### src/rtl/sequential_divider_if.sv
// Command/operand/result bundle for the sequential divider.
// The master side issues commands; the slave side is the divider.
interface sequential_divider_if #(
    parameter int p_data_width = 7
);
    logic [2*p_data_width-1:0] i_w_dividend;
    logic [p_data_width-1:0]   i_w_divisor;
    logic                      i_w_write;
    logic                      i_w_divide;
    logic                      i_w_display;
    logic [p_data_width-1:0]   o_w_quotient;
    logic [p_data_width-1:0]   o_w_remainder;
    logic                      o_w_busy;
    logic                      o_w_done;
    logic                      o_w_error;

    modport master (
        output i_w_dividend, i_w_divisor, i_w_write, i_w_divide, i_w_display,
        input  o_w_quotient, o_w_remainder, o_w_busy, o_w_done, o_w_error
    );

    modport slave (
        input  i_w_dividend, i_w_divisor, i_w_write, i_w_divide, i_w_display,
        output o_w_quotient, o_w_remainder, o_w_busy, o_w_done, o_w_error
    );
endinterface

### src/rtl/sequential_divider.sv
// Restoring divider: 2W-bit dividend / W-bit divisor, one quotient bit per clock.
// Results are gated onto the outputs only while display is requested in DONE.
module sequential_divider #(
    parameter int p_data_width = 7
) (
    input logic                i_w_clk,
    input logic                i_w_reset,
    sequential_divider_if.slave bus
);
    localparam int W  = p_data_width;
    localparam int CW = $clog2(W + 1);
    localparam logic [CW-1:0] c_iterations = CW'(W);

    typedef enum logic [1:0] {
        IDLE,
        LOADED,
        BUSY,
        DONE
    } state_t;

    state_t          state;
    logic [2*W-1:0]  dividend_q;
    logic [W-1:0]    divisor_q;
    logic [W-1:0]    rem_q;
    logic [W-1:0]    quo_q;
    logic [CW-1:0]   count_q;
    logic            error_q;

    logic [W:0]      trial;
    logic            trial_ok;

    // NOTE: always_comb assigns every output first so no path leaves a latch.
    always_comb begin
        trial    = '0;
        trial    = {rem_q, quo_q[W-1]} - {1'b0, divisor_q};
        trial_ok = ~trial[W];
    end

    // NOTE: all state below uses non-blocking assignments so every register
    // samples the pre-edge values, independent of statement order.
    always_ff @(posedge i_w_clk) begin
        if (!i_w_reset) begin
            state      <= IDLE;
            dividend_q <= '0;
            divisor_q  <= '0;
            rem_q      <= '0;
            quo_q      <= '0;
            count_q    <= '0;
            error_q    <= 1'b0;
        end else begin
            case (state)
                IDLE: begin
                    if (bus.i_w_write) begin
                        dividend_q <= bus.i_w_dividend;
                        divisor_q  <= bus.i_w_divisor;
                        state      <= LOADED;
                    end
                end

                LOADED, DONE: begin
                    if (bus.i_w_write) begin
                        dividend_q <= bus.i_w_dividend;
                        divisor_q  <= bus.i_w_divisor;
                        error_q    <= 1'b0;
                        state      <= LOADED;
                    end else if (bus.i_w_divide) begin
                        // A high half >= divisor means the quotient cannot fit in W bits.
                        if (divisor_q == '0 || dividend_q[2*W-1:W] >= divisor_q) begin
                            rem_q   <= '0;
                            quo_q   <= '0;
                            error_q <= 1'b1;
                            state   <= DONE;
                        end else begin
                            rem_q   <= dividend_q[2*W-1:W];
                            quo_q   <= dividend_q[W-1:0];
                            count_q <= c_iterations;
                            error_q <= 1'b0;
                            state   <= BUSY;
                        end
                    end
                end

                BUSY: begin
                    if (trial_ok) begin
                        rem_q <= trial[W-1:0];
                        quo_q <= {quo_q[W-2:0], 1'b1};
                    end else begin
                        rem_q <= {rem_q[W-2:0], quo_q[W-1]};
                        quo_q <= {quo_q[W-2:0], 1'b0};
                    end
                    count_q <= count_q - 1'b1;
                    if (count_q == CW'(1)) begin
                        state <= DONE;
                    end
                end

                default: state <= IDLE;
            endcase
        end
    end

    assign bus.o_w_busy      = (state == BUSY);
    assign bus.o_w_done      = (state == DONE);
    assign bus.o_w_error     = (state == DONE) && error_q;
    assign bus.o_w_quotient  = (state == DONE && bus.i_w_display) ? quo_q : '0;
    assign bus.o_w_remainder = (state == DONE && bus.i_w_display) ? rem_q : '0;
endmodule

### src/flat_wrapper.sv
// flat-port wrapper written by rule: the top's interface ports become plain ports
module sequential_divider_flat 
#(
    parameter int p_data_width = 7
)
  (i_w_clk, i_w_reset, bus_i_w_dividend, bus_i_w_divisor, bus_i_w_write, bus_i_w_divide, bus_i_w_display, bus_o_w_quotient, bus_o_w_remainder, bus_o_w_busy, bus_o_w_done, bus_o_w_error);
  sequential_divider_if #(.p_data_width(p_data_width)) bus_i ();
  input logic i_w_clk;
  input logic i_w_reset;
  input wire logic [$bits(bus_i.i_w_dividend)-1:0] bus_i_w_dividend;
  input wire logic [$bits(bus_i.i_w_divisor)-1:0] bus_i_w_divisor;
  input wire logic [$bits(bus_i.i_w_write)-1:0] bus_i_w_write;
  input wire logic [$bits(bus_i.i_w_divide)-1:0] bus_i_w_divide;
  input wire logic [$bits(bus_i.i_w_display)-1:0] bus_i_w_display;
  output wire logic [$bits(bus_i.o_w_quotient)-1:0] bus_o_w_quotient;
  output wire logic [$bits(bus_i.o_w_remainder)-1:0] bus_o_w_remainder;
  output wire logic [$bits(bus_i.o_w_busy)-1:0] bus_o_w_busy;
  output wire logic [$bits(bus_i.o_w_done)-1:0] bus_o_w_done;
  output wire logic [$bits(bus_i.o_w_error)-1:0] bus_o_w_error;
  assign bus_i.i_w_dividend = bus_i_w_dividend;
  assign bus_i.i_w_divisor = bus_i_w_divisor;
  assign bus_i.i_w_write = bus_i_w_write;
  assign bus_i.i_w_divide = bus_i_w_divide;
  assign bus_i.i_w_display = bus_i_w_display;
  assign bus_o_w_quotient = bus_i.o_w_quotient;
  assign bus_o_w_remainder = bus_i.o_w_remainder;
  assign bus_o_w_busy = bus_i.o_w_busy;
  assign bus_o_w_done = bus_i.o_w_done;
  assign bus_o_w_error = bus_i.o_w_error;
  sequential_divider #(.p_data_width(p_data_width)) u_core (.i_w_clk(i_w_clk), .i_w_reset(i_w_reset), .bus(bus_i));
endmodule
### config.mk
export PLATFORM = ihp-sg13g2
export DESIGN_NAME = sequential_divider_flat
export DESIGN_NICKNAME = d
export VERILOG_FILES = /design/src/rtl/sequential_divider_if.sv /design/src/rtl/sequential_divider.sv /design/src/flat_wrapper.sv
export SDC_FILE = /design/constraint.sdc
export NUM_CORES = 1
export LEC_CHECK = 0
export ABC_AREA = 1
export BUFFER_PORTS_ARGS = -buffer_cell sg13g2_buf_2
export CAP_MARGIN = 20
export CORE_MARGIN = 22
export CORE_UTILIZATION = 60
export DETAILED_ROUTE_END_ITERATION = 6
export PLACE_DENSITY = 0.86
export SLEW_MARGIN = 20
export SYNTH_ARGS = -nofsm -noshare
export SYNTH_HDL_FRONTEND = slang
export SYNTH_SLANG_ARGS = --single-unit
export TNS_END_PERCENT = 10
### constraint.sdc
create_clock -name i_w_clk -period 4.6 [get_ports i_w_clk]
set_clock_uncertainty 0.1 [all_clocks]
set_input_delay 0.46 -clock i_w_clk [delete_from_list [all_inputs] [get_ports i_w_clk]]
set_output_delay 0.46 -clock i_w_clk [all_outputs]
set_load 0.02 [all_outputs]
# == Word-level counts from Yosys, hierarchy flattened ==
# Cells that the tools add are included.
# classes
add_sub_neg,2
magnitude_cmp,1
eq_ne,10
n_mux,25
reduce_logical,14
# op_table
cell,count
two-way mux 7 bit,9
case mux 7 bit (2 select lines),2
two-way mux 3 bit,3
two-way mux 2 bit,4
!= test 2 bit (second input constant),4
subtractor 8 x 7 -> 8 bit,1
greater-or-equal comparator 7 bit,1
logical NOT 7 bit,1
case mux 2 bit (3 select lines),1
case mux 3 bit (2 select lines),1
AND reduction 3 bit,2
two-way mux 1 bit,5
== test 2 bit (second input constant),2
AND reduction 2 bit,2
AND reduction 4 bit,1
nonzero test 2 bit,2
== test 3 x 1 -> 1 bit (second input constant),1
!= test 3 bit (second input constant),1
OR reduction 3 bit,1
subtractor 3 x 1 -> 3 bit (second input constant),1
== test 2 x 1 -> 1 bit (second input constant),1
logical AND 1 bit,2
logical NOT 2 bit,1
!= test 2 x 1 -> 1 bit (second input constant),1
2 further kinds,2
# word_totals
regBits,41
elab_cells,59

# == Logic depth before layout (Yosys ltp) ==
# Gate-level depths: netlist of the first run.
# depth
word_depth,6
mapped_depth,20

# == Worst setup path after synthesis of the first run ==
# No wires, ideal clock.
# synth_path
kind,register to register
from,register u_core.divisor_q[0]
to,register u_core.rem_q[0]
t_arrival_ns,1.239
required_time_ns,4.375
setup_slack_ns,3.136
path_stages_with_launch,21
period_less_slack_ns,1.464
cell_sequence,dfrbpq_1 inv_4 nor2_2 o21ai_1 nand2_1 nand2_2 nand2_2 nand2_2 nand2_2 nand2_2 nand2_2 nand2_2 nand2_2 nand2_2 nand2_2 nand3_1 buf_4 nand2_2 nand2_1 nand2_2 a21oi_2
# synth_between
elab_chain_len,6
# synth_lines
item,line_no,source
start: declaration,sequential_divider.sv:23,logic [W-1:0] divisor_q;
start signal: assignment,sequential_divider.sv:55,divisor_q <= bus.i_w_divisor;
start signal: assignment,sequential_divider.sv:63,divisor_q <= bus.i_w_divisor;
greater-or-equal comparator 7 bit / logical NOT 7 bit (equally long branches),sequential_divider.sv:68,if (divisor_q == '0 || dividend_q[2*W-1:W] >= divisor_q) begin
logical OR 1 bit,sequential_divider.sv:68,
two-way mux 7 bit,sequential_divider.sv:68,
two-way mux 7 bit,sequential_divider.sv:66,end else if (bus.i_w_divide) begin
two-way mux 7 bit,sequential_divider.sv:61,if (bus.i_w_write) begin
case mux 7 bit (2 select lines) *,sequential_divider.sv:51,case (state)
end signal: assignment,sequential_divider.sv:74,rem_q <= dividend_q[2*W-1:W];
end signal: assignment,sequential_divider.sv:85,rem_q <= trial[W-1:0];
end signal: assignment,sequential_divider.sv:88,"rem_q <= {rem_q[W-2:0], quo_q[W-1]};"
end: declaration,sequential_divider.sv:24,logic [W-1:0] rem_q;
# Every way passes the cells marked *; elsewhere a longest branch is shown, timed or not. The select of a mux whose other input is x is not followed.
# A chain may end at the register's enable or synchronous reset.

# == Final worst setup path of the first run ==
# layout_path
from,register u_core.divisor_q[0]
to,register u_core.rem_q[1]
# Same word-level chain as after synthesis.

==> summary.md, run 1 <==
| Metric | Value |
|---|---|
| Library cells used by synthesis | `22` |
| Min cycle time layout | `around 1.8 ns` |
| Period utilisation layout | `between 30 and 40%` |
| Aggregate global-route resource usage | `slightly above 7%` |
| Clk pin slew, worst setup/hold paths | `about 0.050 ns` |
| Slew margin rel. | `between 80% and 90%` |
| Final WS setup | `between 2 and 3 ns` |
| CTS root buffer | `buf_4` |
| Routed len/inst | `approximately 20 um` |
| Metal4 routed WL | `approximately 290 um` |
| Ports | `between 40 and 50` |
| Initial Util | `61.2%` |
| Mux contribution to synthesized area | `0%` |
| Worst Setup Start Kind | `flip-flop` |
| Pwr/cell area | `around 160 mW/mm^2` |
| Cell area after synthesis | `around 0.0043 sq mm` |
| Post-CTS setup buffer count | `0` |
| GPL Wtd Cong | `around 0.51` |
| Syn Inst Count | `slightly above 300` |
| Setup crit end kind | `flip-flop` |
| GRT overflow | `0` |
| Cts-stage hold buffer count | `0` |
| R2r worst-path depth | `19` |
| Worst VDD drop | `0.00221 V` |
| CTS-repair resized insts | `0` |
| Metal3 wire length | `between 3000 and 4000 um` |
| Max-fanout violation count | `0` |
| RR Endpoint | `u_core.rem_q[1]` |
| Worst path arrival time | `1.84 ns` |
| Final #Nets | `430` |
| Die X | `129 um` |
| Kind of critical path | `flip-flop to flip-flop` |
| Hold WC Path Type | `flip-flop to flip-flop` |
| Fin Setup TNS | `0 ns` |
| First-pass GRT wire length | `about 13,000 um` |
| Static leakage | `roughly 140 nW` |
| CTS H-Tree Depth | `3` |
| Die area | `0.0165 sq mm` |
| Initial antenna violation count | `0` |
| Yosys reg bits | `41` |
| DRC viols | `0` |
| Reg2Reg Launch Point | `u_core.divisor_q[0]` |
| Via count | `approximately 2,200` |
| Largest family of logic cells by synthesized area | `compound AO/OA/AOI/OAI gates` |
| Hold path start | `u_core.divisor_q[1]` |
| Row cnt | `22` |
| Yosys warns | `1` |
| Outcome | `completed` |
| Worst-path fanout max | `8` |
| N_taps | `0` |
| Diode count | `0` |
| Worst-Skew Late Latency | `around 0.22 ns` |
| DIE HEIGHT | `between 100 and 150 um` |
| WL Metal2 | `about 4400 um` |
| Total wire length | `8280 um` |
| Final slew viol count | `0` |
| Post-synthesis compound-gate area fraction | `around a quarter` |
| Hold Path End | `u_core.divisor_q[1]` |
| Final setup fails | `0` |
| Largest net degree at the start of global routing | `9` |
| CTS buffer count | `9` |
| Fillcell total | `between 300 and 400` |
| Pre-antenna DRT Iters | `4` |
| Hold Path Depth | `2` |
| Syn Area/Cell | `between 10 and 15 sq um` |
| Worst-margin pin slew | `approximately 0.35 ns` |
| FF-to-FF setup slack | `between 2 and 3 ns` |
| Xor/xnor cell area share of the yosys netlist | `~3%` |
| Count of final hold-check violations | `0` |
| Unrepaired setup endpoints after global routing | `no` |
| Area Growth Syn to Fin | `20.4%` |
| FMAX | `roughly 540 MHz` |
| Final HPWL DP | `roughly 6700 um` |
| Vias per cell | `roughly 5.5` |
| Core Region | `between 0.007 and 0.008 sq mm` |
| Worst slack at placement | `about 2.7 ns` |
| Post-synthesis simple-gate area fraction | `between 10% and 20%` |
| Clock buffer depth | `2` |
| Buffers on Ports | `42` |
| Register area share after synthesis | `46.8%` |
| Share of layout cells above drive strength 1 | `about 17%` |
| Max Cap Viol | `0` |
| Critical Path RT | `between 4 and 5 ns` |
| Antenna Nets Post-Route | `0` |
| CTS sink count | `41` |
| Vias in the first global route | `~2,200` |
| Violation count after the first detailed-routing iteration | `approximately 110` |
| CTS tree | `done` |
-- through the flow --
stage	hold slack, ns	util (%)	instances	area (sq um)	power [W]
2_1_floorplan	0.169	-	345	4590	0.000642
3_3_place_gp	0.195	71.2	393	5000	0.000673
3_5_place_dp	0.206	71.2	393	5000	0.000680
4_1_cts	0.218	73.6	409	5170	0.000839
5_1_grt	0.230	73.6	409	5170	0.000873
6_report	0.217	73.6	409	5170	0.000837
-- synth_stat cells --
cell type	count	area share (%)
dfrbpq_1	41	47
xnor2_1	9	3.0
a221oi_1	8	2.7
inv_4	2	0.51
nor3_1	2	0.42
inv_2	1	0.17
nand2_2	12	3.0
nor2_2	4	1.0
nor2b_1	10	2.1
a22oi_1	7	1.8
and2_1	1	0.21
buf_1	14	2.4
buf_4	1	0.34
a21oi_1	45	9.5
a21oi_2	1	0.34
nand2_1	30	5.1
nand3b_1	1	0.30
nand3_1	13	2.7
nor2_1	19	3.2
o21ai_1	44	9.3
tiehi	1	0.17
inv_1	39	4.9
-- cells by family (layout without fill, tap and decap cells) --
| family | after synthesis | count (layout) |
|---|---|---|
| AOI/OAI and AO/OA | 105 | 105 |
| xor gates and xnor gates | 9 | 9 |
| buffers and inverters | 57 | 121 |
| DFF | 41 | 41 |
| other | 1 | 41 |
| and+or+nand+nor | 92 | 92 |
-- sequential cells by signal, summed over array words and instances (netlist names) --
signal and flops:
u_core.error_q 1, u_core.divisor_q 7, u_core.state 2, u_core.count_q 3
u_core.dividend_q 14, u_core.rem_q 7, u_core.quo_q 7
-- metal layers --
layer | part of all wire [%] | GRT usage [%]
Metal5 | 0 | 0
Metal3 | 44 | 10.8
Metal4 | 3.5 | 0
Metal2 | 53 | 19.0
-- final cells by class --
class	count	area [sq um]	share of cell area, %
flip-flops and latches	41	2010	38.8
multi-input cells	206	1920	37.2
repair buffers	63	533	10.3
tie cells	41	298	5.75
inverters	42	241	4.67
clock buffers	9	131	2.53
clock inverters	7	38.1	0.737
-- layout by cell type (no fill, tap or decap), drive strengths merged --
master   n
a21oi   46
o21ai   44
tiehi   41
nor2b   10
and2     1
nor3     2
a221oi   8
buf     72
dfrbpq  41
xnor2    9
nand3   13
a22oi    7
nor2    23
inv     49
nand2   42
nand3b   1
-- where the power goes --
| group | total [W] | internal (W) | switching (W) |
|---|---|---|---|
| Combinational | 0.000138 | 0.0000507 | 0.0000877 |
| Clock | 0.000160 | 0.0000765 | 0.0000833 |
| Sequential | 0.000539 | 0.000521 | 0.0000177 |
-- worst max-delay path, cell delays in order, from the launching register on --
cell	delay (ns)
dfrbpq_1	0.22
inv_4	0.05
nor2_2	0.07
o21ai_1	0.11
nand2_1	0.06
nand2_2	0.06
nand2_2	0.04
nand2_2	0.06
nand2_2	0.04
nand2_2	0.06
nand2_2	0.04
nand2_2	0.06
nand2_2	0.05
nand2_2	0.07
nand2_2	0.04
nand3_1	0.29
nand2_1	0.10
nand2_1	0.08
nor2_2	0.07
nor2_2	0.03
-- worst max-delay path by stage --
| stage | slack [ns] | to | startpoint | cells past startpoint |
|---|---|---|---|---|
| finish | 2.76 | u_core.rem_q[1] | u_core.divisor_q[0] | 19 |
| floorplan | 3.14 | u_core.rem_q[0] | u_core.divisor_q[0] | 20 |
| global route | 2.59 | u_core.rem_q[1] | u_core.divisor_q[0] | 18 |
| detailed placement | 2.66 | u_core.divisor_q[6] | bus_i_w_write | 10 |
| global placement | 2.77 | u_core.divisor_q[4] | bus_i_w_write | 10 |
| CTS | 2.78 | u_core.rem_q[1] | u_core.divisor_q[0] | 18 |
No activity file was read; power rests on OpenSTA's default activity.
==> inputs of run 2 (changes only) <==
CORE_ASPECT_RATIO = 2   (was not set)
CORE_UTILIZATION = 51   (was 60)
PLACE_DENSITY = 0.77   (was 0.86)
clock period = 1.5 ns   (was 4.6 ns; I/O delays follow)
==> summary.md, run 2 (same netlist as run 1, synthesis figures left out) <==
| Metric | Value |
|---|---|
| Outcome | `finished with violations` |
| Failing checks | `negative setup slack` |
| Final WS setup | `-0.0920 ns` |
| Max incr delay on CP | `0.20 ns` |
| Metal4 routed WL | `about 1000 um` |
| Vias in the first global route | `2,375` |
| Via count | `2,487` |
| Count of final hold-check violations | `0` |
| Max Cap Viol | `0` |
| FMAX | `628 MHz` |
| GRT overflow | `0` |
| Unrepaired setup endpoints after global routing | `yes` |
| Sw Share | `a little under a quarter` |
| CTS tree | `done` |
| Worst VDD drop | `about 0.0048 V` |
| Pwr/cell area | `roughly 480 mW/mm^2` |
| Crit-path leading delay family | `compound AO/OA/AOI/OAI gates` |
| Worst-margin pin slew | `approximately 0.2 ns` |
| Area occupied by multi-input gates | `between 0.0015 and 0.002 sq mm` |
| Aggregate global-route resource usage | `7.56%` |
| Buffers on Ports | `42` |
| Routed len/inst | `~22 um` |
| Max-fanout violation count | `0` |
| Combinational power share | `between 20% and 30%` |
| Crit-path most repeated cell | `o21ai_1` |
| Violation count after the first detailed-routing iteration | `160` |
| Largest register FFs | `14` |
| Static leakage | `189 nW` |
| Initial Util | `around 52%` |
| N_taps | `0` |
| Slew margin rel. | `92.0%` |
| Ports | `43` |
| Worst path arrival time | `~1.6 ns` |
| Hold WC Path Type | `input port to flip-flop` |
| Core Region | `between 0.008 and 0.009 sq mm` |
| Die area | `between 0.015 and 0.02 sq mm` |
| Pre-antenna DRT Iters | `4` |
| WL Metal2 | `just under 6000 um` |
| Antenna Nets Post-Route | `0` |
| Area Growth Syn to Fin | `32.6%` |
| Sequential power share | `between 60% and 70%` |
| Metal3 wire length | `around 3000 um` |
| CTS H-Tree Depth | `3` |
| CTS root buffer | `buf_4` |
| DIE HEIGHT | `~170 um` |
| CTS buffer count | `9` |
| Clock buffer depth | `2` |
| Worst-path fanout max | `5` |
| Slowest CP cell | `dfrbpq_2` |
| Setup crit end kind | `flip-flop` |
| Final setup fails | `14` |
| Commonest non-fill, non-tap cell in the layout | `buf_1` |
| Internal | `0.00208 W` |
| Final slew viol count | `0` |
| Commonest non-fill, non-tap cells in the layout | `59 x buf_1, 44 x inv_1, 44 x o21ai_1, 44 x buf_2` |
| Final #Nets | `479` |
| Initial antenna violation count | `0` |
| DRC viols | `0` |
| Period utilisation layout | `106%` |
| Fillcell total | `~450` |
| Row cnt | `34` |
| Worst path bufs/invs | `3` |
| Min cycle time layout | `1.59 ns` |
| CTS sink count | `between 40 and 50` |
| Worst-Skew Late Latency | `0.23 ns` |
| Register area | `just over 0.002 sq mm` |
| Final HPWL DP | `roughly 7600 um` |
| First-pass GRT wire length | `around 15,000 um` |
| Vias per cell | `approximately 5.4` |
| GPL Wtd Cong | `around 0.49` |
| Post-Layout Cell Count | `between 400 and 500` |
| Share of layout cells above drive strength 1 | `21.0%` |
| Net load switching power | `0.000645 W` |
| Worst Setup Start Kind | `flip-flop` |
| Ordered list of cells on the worst path | `inv_4 > buf_1 > nor2_2 > o21ai_1 > o21ai_1 > o21ai_1 > a22oi_1 > o21ai_1 > nand2_2 > buf_8 > nand3_1 > o21ai_1 > a21oi_2 > a21oi_2` |
| Clock power frac | `a little under a fifth` |
| Cells after DPL | `between 400 and 500` |
| Hold Slack | `between 0.015 and 0.02 ns` |
| Kind of critical path | `flip-flop to flip-flop` |
| Die X | `roughly 110 um` |
| Largest net degree at the start of global routing | `9` |
| Critical Path RT | `between 1.5 and 2 ns` |
| Biggest register | `u_core.dividend_q` |
| Total wire length | `9890 um` |
| Clk pin slew, worst setup/hold paths | `roughly 0.050 ns` |
| Diode count | `0` |
[run 2: changes by cell type in the layout (fill, tap and decap cells not counted), moves of 6 or more]
cell,change
nand2_1,-8
nand2_2,+8
dlygate4sd3_1,+6
buf_1,+38
[run 2: final cells by class]
cell class	count	area share, %
clock inverter	7	0.669
clock buffer	9	2.29
sequential	41	35.4
tie	41	5.22
inverter	42	4.36
multi-input combinational	206	34.8
timing repair buffer	112	17.3
[run 2: power by group through the flow]
stage	logic [W]	registers [W]	clock network, W
2_1_floorplan	0.000316	0.00165	0
3_3_place_gp	0.000457	0.00166	0
3_5_place_dp	0.000471	0.00167	0
4_1_cts	0.000528	0.00165	0.000510
5_1_grt	0.000646	0.00166	0.000556
6_report	0.000582	0.00165	0.000494
[run 2: worst register-to-register path: stages, from the launching register on]
cell	delay [ns]
dfrbpq_2	0.20
inv_4	0.04
buf_1	0.08
nor2_2	0.03
o21ai_1	0.08
o21ai_1	0.06
o21ai_1	0.05
a22oi_1	0.09
o21ai_1	0.16
nand2_2	0.15
buf_8	0.12
nand3_1	0.04
o21ai_1	0.10
a21oi_2	0.10
a21oi_2	0.06
[run 2: final timing paths]
path / startpoint / end / slack (ns) / depth (start not counted)
hold reg to reg: u_core.dividend_q[3] / u_core.dividend_q[3] / 0.21 / 2
setup reg to reg: u_core.divisor_q[1] / u_core.rem_q[3] / -0.09 / 14
hold / removal: bus_i_w_write / u_core.state[1] / 0.02 / 2
setup / recovery: u_core.divisor_q[1] / u_core.rem_q[3] / -0.09 / 14
[run 2: per-layer routing]
metal   share of wire (%)  track usage [%]
Metal5               0.36                0
Metal4                 10            0.255
Metal3                 31             8.11
Metal2                 59             24.2
[run 2: repair_timing]
action                                  4_1_cts  5_1_grt
hold endpoints to repair                      6        0
endpoints found under the setup margin       17       37
pin swaps                                     3       15
setup buffers                                16        9
hold buffers                                  6        0
resized for setup                             6       19
[run 2: stage by stage]
step / setup slack (ns) / power [W] / utilization, % / instance area [sq um] / setup TNS, ns
final: -0.0920 / 0.00273 / 68.4 / 5700 / -0.837
after global routing: -0.211 / 0.00286 / 68.4 / 5700 / -2.84
after CTS: -0.0230 / 0.00269 / 67.0 / 5580 / -0.0914
after detailed placement: -0.0818 / 0.00214 / 62.2 / 5180 / -0.506
after global placement: -0.0694 / 0.00212 / 62.2 / 5180 / -0.243
after floorplan: 0.0359 / 0.00197 / - / 4590 / 0
==> inputs of run 3 (changes only) <==
CORE_ASPECT_RATIO = 1.25   (was 2)
==> summary.md, run 3 (same netlist as run 1, synthesis figures left out) <==
| Metric | Value |
|---|---|
| Outcome | `finished with violations` |
| Failing checks | `negative setup slack` |
| Aggregate global-route resource usage | `under 10%` |
| Unrepaired setup endpoints after global routing | `yes` |
| Worst-Skew Late Latency | `roughly 0.23 ns` |
| Pwr/cell area | `approximately 480 mW/mm^2` |
| Final #Nets | `about 490` |
| DRC viols | `0` |
| Final setup fails | `9` |
| Antenna Nets Post-Route | `0` |
| Hold Path Depth | `3` |
| Critical path depth in cells | `20` |
| R2r worst-path depth | `20` |
| Buffers on Ports | `between 40 and 50` |
| Core Region | `between 0.008 and 0.009 sq mm` |
| Ordered list of cells on the worst path | `inv_4 > nor2_2 > o21ai_1 > nand2_1 > nand2_2 > buf_1 > nand2_2 > nand2_2 > nand2_2 > nand2_2 > nand2_2 > nand2_2 > nand2_2 > nand3_1 > nand3_1 > buf_8 > nand2_2 > nand2_2 > nor2_2 > nor2_2` |
| Worst path arrival time | `between 1.5 and 2 ns` |
| Hold WC Path Type | `input port to flip-flop` |
| Row cnt | `26` |
| FMAX | `between 600 and 700 MHz` |
| Initial antenna violation count | `0` |
| Fin util | `71.2%` |
| Vias in the first global route | `between 2,000 and 2,500` |
| Largest net degree at the start of global routing | `9` |
| Pre-antenna DRT Iters | `4` |
| Slowest CP cell | `dfrbpq_2` |
| GRT overflow | `0` |
| Worst path bufs/invs | `3` |
| CTS H-Tree Depth | `3` |
| Crit-path leading delay family | `simple AND/OR/NAND/NOR gates` |
| Die area | `about 0.018 sq mm` |
| DIE HEIGHT | `between 100 and 150 um` |
| CTS root buffer | `buf_4` |
| GPL Wtd Cong | `roughly 0.5` |
| Worst Setup Start Kind | `flip-flop` |
| Count of final hold-check violations | `0` |
| Commonest non-fill, non-tap cells in the layout | `63 x buf_1, 47 x buf_2, 45 x inv_1, 45 x a21oi_1, 44 x o21ai_1` |
| Final HPWL DP | `between 7000 and 8000 um` |
| Static leakage | `approximately 170 nW` |
| Slew margin rel. | `between 90% and 100%` |
| Max-fanout violation count | `0` |
| Crit-path most repeated cell | `nand2_2` |
| Largest register FFs | `14` |
| Worst-margin pin slew | `between 0.2 and 0.25 ns` |
| Vias per cell | `about 5.3` |
| Biggest register | `u_core.dividend_q` |
| Share of layout cells above drive strength 1 | `a little under a fifth` |
| Worst VDD drop | `between 0.005 and 0.006 V` |
| First-pass GRT wire length | `roughly 15,000 um` |
| Clk pin slew, worst setup/hold paths | `around 0.05 ns` |
| Commonest non-fill, non-tap cell in the layout | `buf_1` |
| CTS sink count | `around 40` |
| Max Cap Viol | `0` |
| Max incr delay on CP | `roughly 0.20 ns` |
| CTS tree | `done` |
| Diode count | `0` |
| Setup crit end kind | `flip-flop` |
| Clock buffer depth | `2` |
| Kind of critical path | `flip-flop to flip-flop` |
| Fin Setup TNS | `-0.955 ns` |
| Final slew viol count | `0` |
| Ports | `43` |
| Total wire length | `around 9500 um` |
| Worst-path fanout max | `8` |
| Initial Util | `between 50% and 60%` |
| Area Growth Syn to Fin | `32.8%` |
| Violation count after the first detailed-routing iteration | `145` |
| Final WS setup | `-0.140 ns` |
| Min cycle time layout | `around 1.6 ns` |
| Worst slack at placement | `-0.0453 ns` |
| Critical Path RT | `1.51 ns` |
| Die X | `approximately 130 um` |
| Via count | `around 2,500` |
| CTS buffer count | `9` |
| Routed len/inst | `~20 um` |
| Period utilisation layout | `109%` |
| N_taps | `0` |
[run 3: cell types whose count changed in the layout (fill, tap and decap cells not counted), moves of 3 or more]
cell / delta
a21oi_1: +4
a21oi_2: -4
buf_1: +4
buf_2: +3
nand2_1: +3
nand2_2: -3
[run 3: cell type report]
| class | count | area (sq um) |
|---|---|---|
| clock inverter | 7 | 38.1 |
| tie | 41 | 298 |
| clock buffer | 9 | 131 |
| timing repair buffer | 119 | 1040 |
| sequential | 41 | 2020 |
| multi-input combinational | 206 | 1940 |
| fill | 408 | 2310 |
| inverter | 42 | 247 |
[run 3: report_power, final]
part | internal (W) | switching [W]
sequential | 0.00160 | 0.0000513
combinational | 0.000246 | 0.000319
clock | 0.000234 | 0.000259
[run 3: worst reg2reg max path: stages (launching register included)]
cell and delay [ns]:
dfrbpq_2 0.20, inv_4 0.04, nor2_2 0.03, o21ai_1 0.11
nand2_1 0.08, nand2_2 0.05, buf_1 0.08, nand2_2 0.05
nand2_2 0.05, nand2_2 0.05, nand2_2 0.04, nand2_2 0.05
nand2_2 0.04, nand2_2 0.06, nand3_1 0.06, nand3_1 0.12
buf_8 0.12, nand2_2 0.04, nand2_2 0.05, nor2_2 0.06
nor2_2 0.03
[run 3: per-stage QoR]
stage	power, W	area [sq um]	std cells	hold WS [ns]
floorplan	0.00197	4590	345	0.137
global placement	0.00211	5190	416	0.197
detailed placement	0.00213	5190	416	0.205
CTS	0.00269	5650	461	0.0121
global route	0.00284	5710	465	0.00251
finish	0.00271	5710	465	0.0231
[run 3: final timing paths]
| check | slack [ns] | endpoint | from |
|---|---|---|---|
| worst max-delay path | -0.14 | u_core.rem_q[1] | u_core.divisor_q[0] |
| worst min register to register | 0.22 | u_core.dividend_q[1] | u_core.dividend_q[1] |
| worst min-delay path | 0.02 | u_core.divisor_q[4] | bus_i_w_divisor[4] |
| worst max register to register | -0.14 | u_core.rem_q[1] | u_core.divisor_q[0] |
[run 3: metal layers]
metal	global-route usage [%]	wire (um)	vias up
Metal1	-	-	1332
Metal2	20.9	5530	1068
Metal3	9.49	3470	75
Metal4	0.404	468	0
Metal5	0	0	-
[run 3: what timing repair did]
action	CTS	global route
setup buffers	22	7
resized for setup	7	9
setup endpoints to repair	10	27
hold buffers	7	0
pin swaps	6	10
hold endpoints to repair	7	0
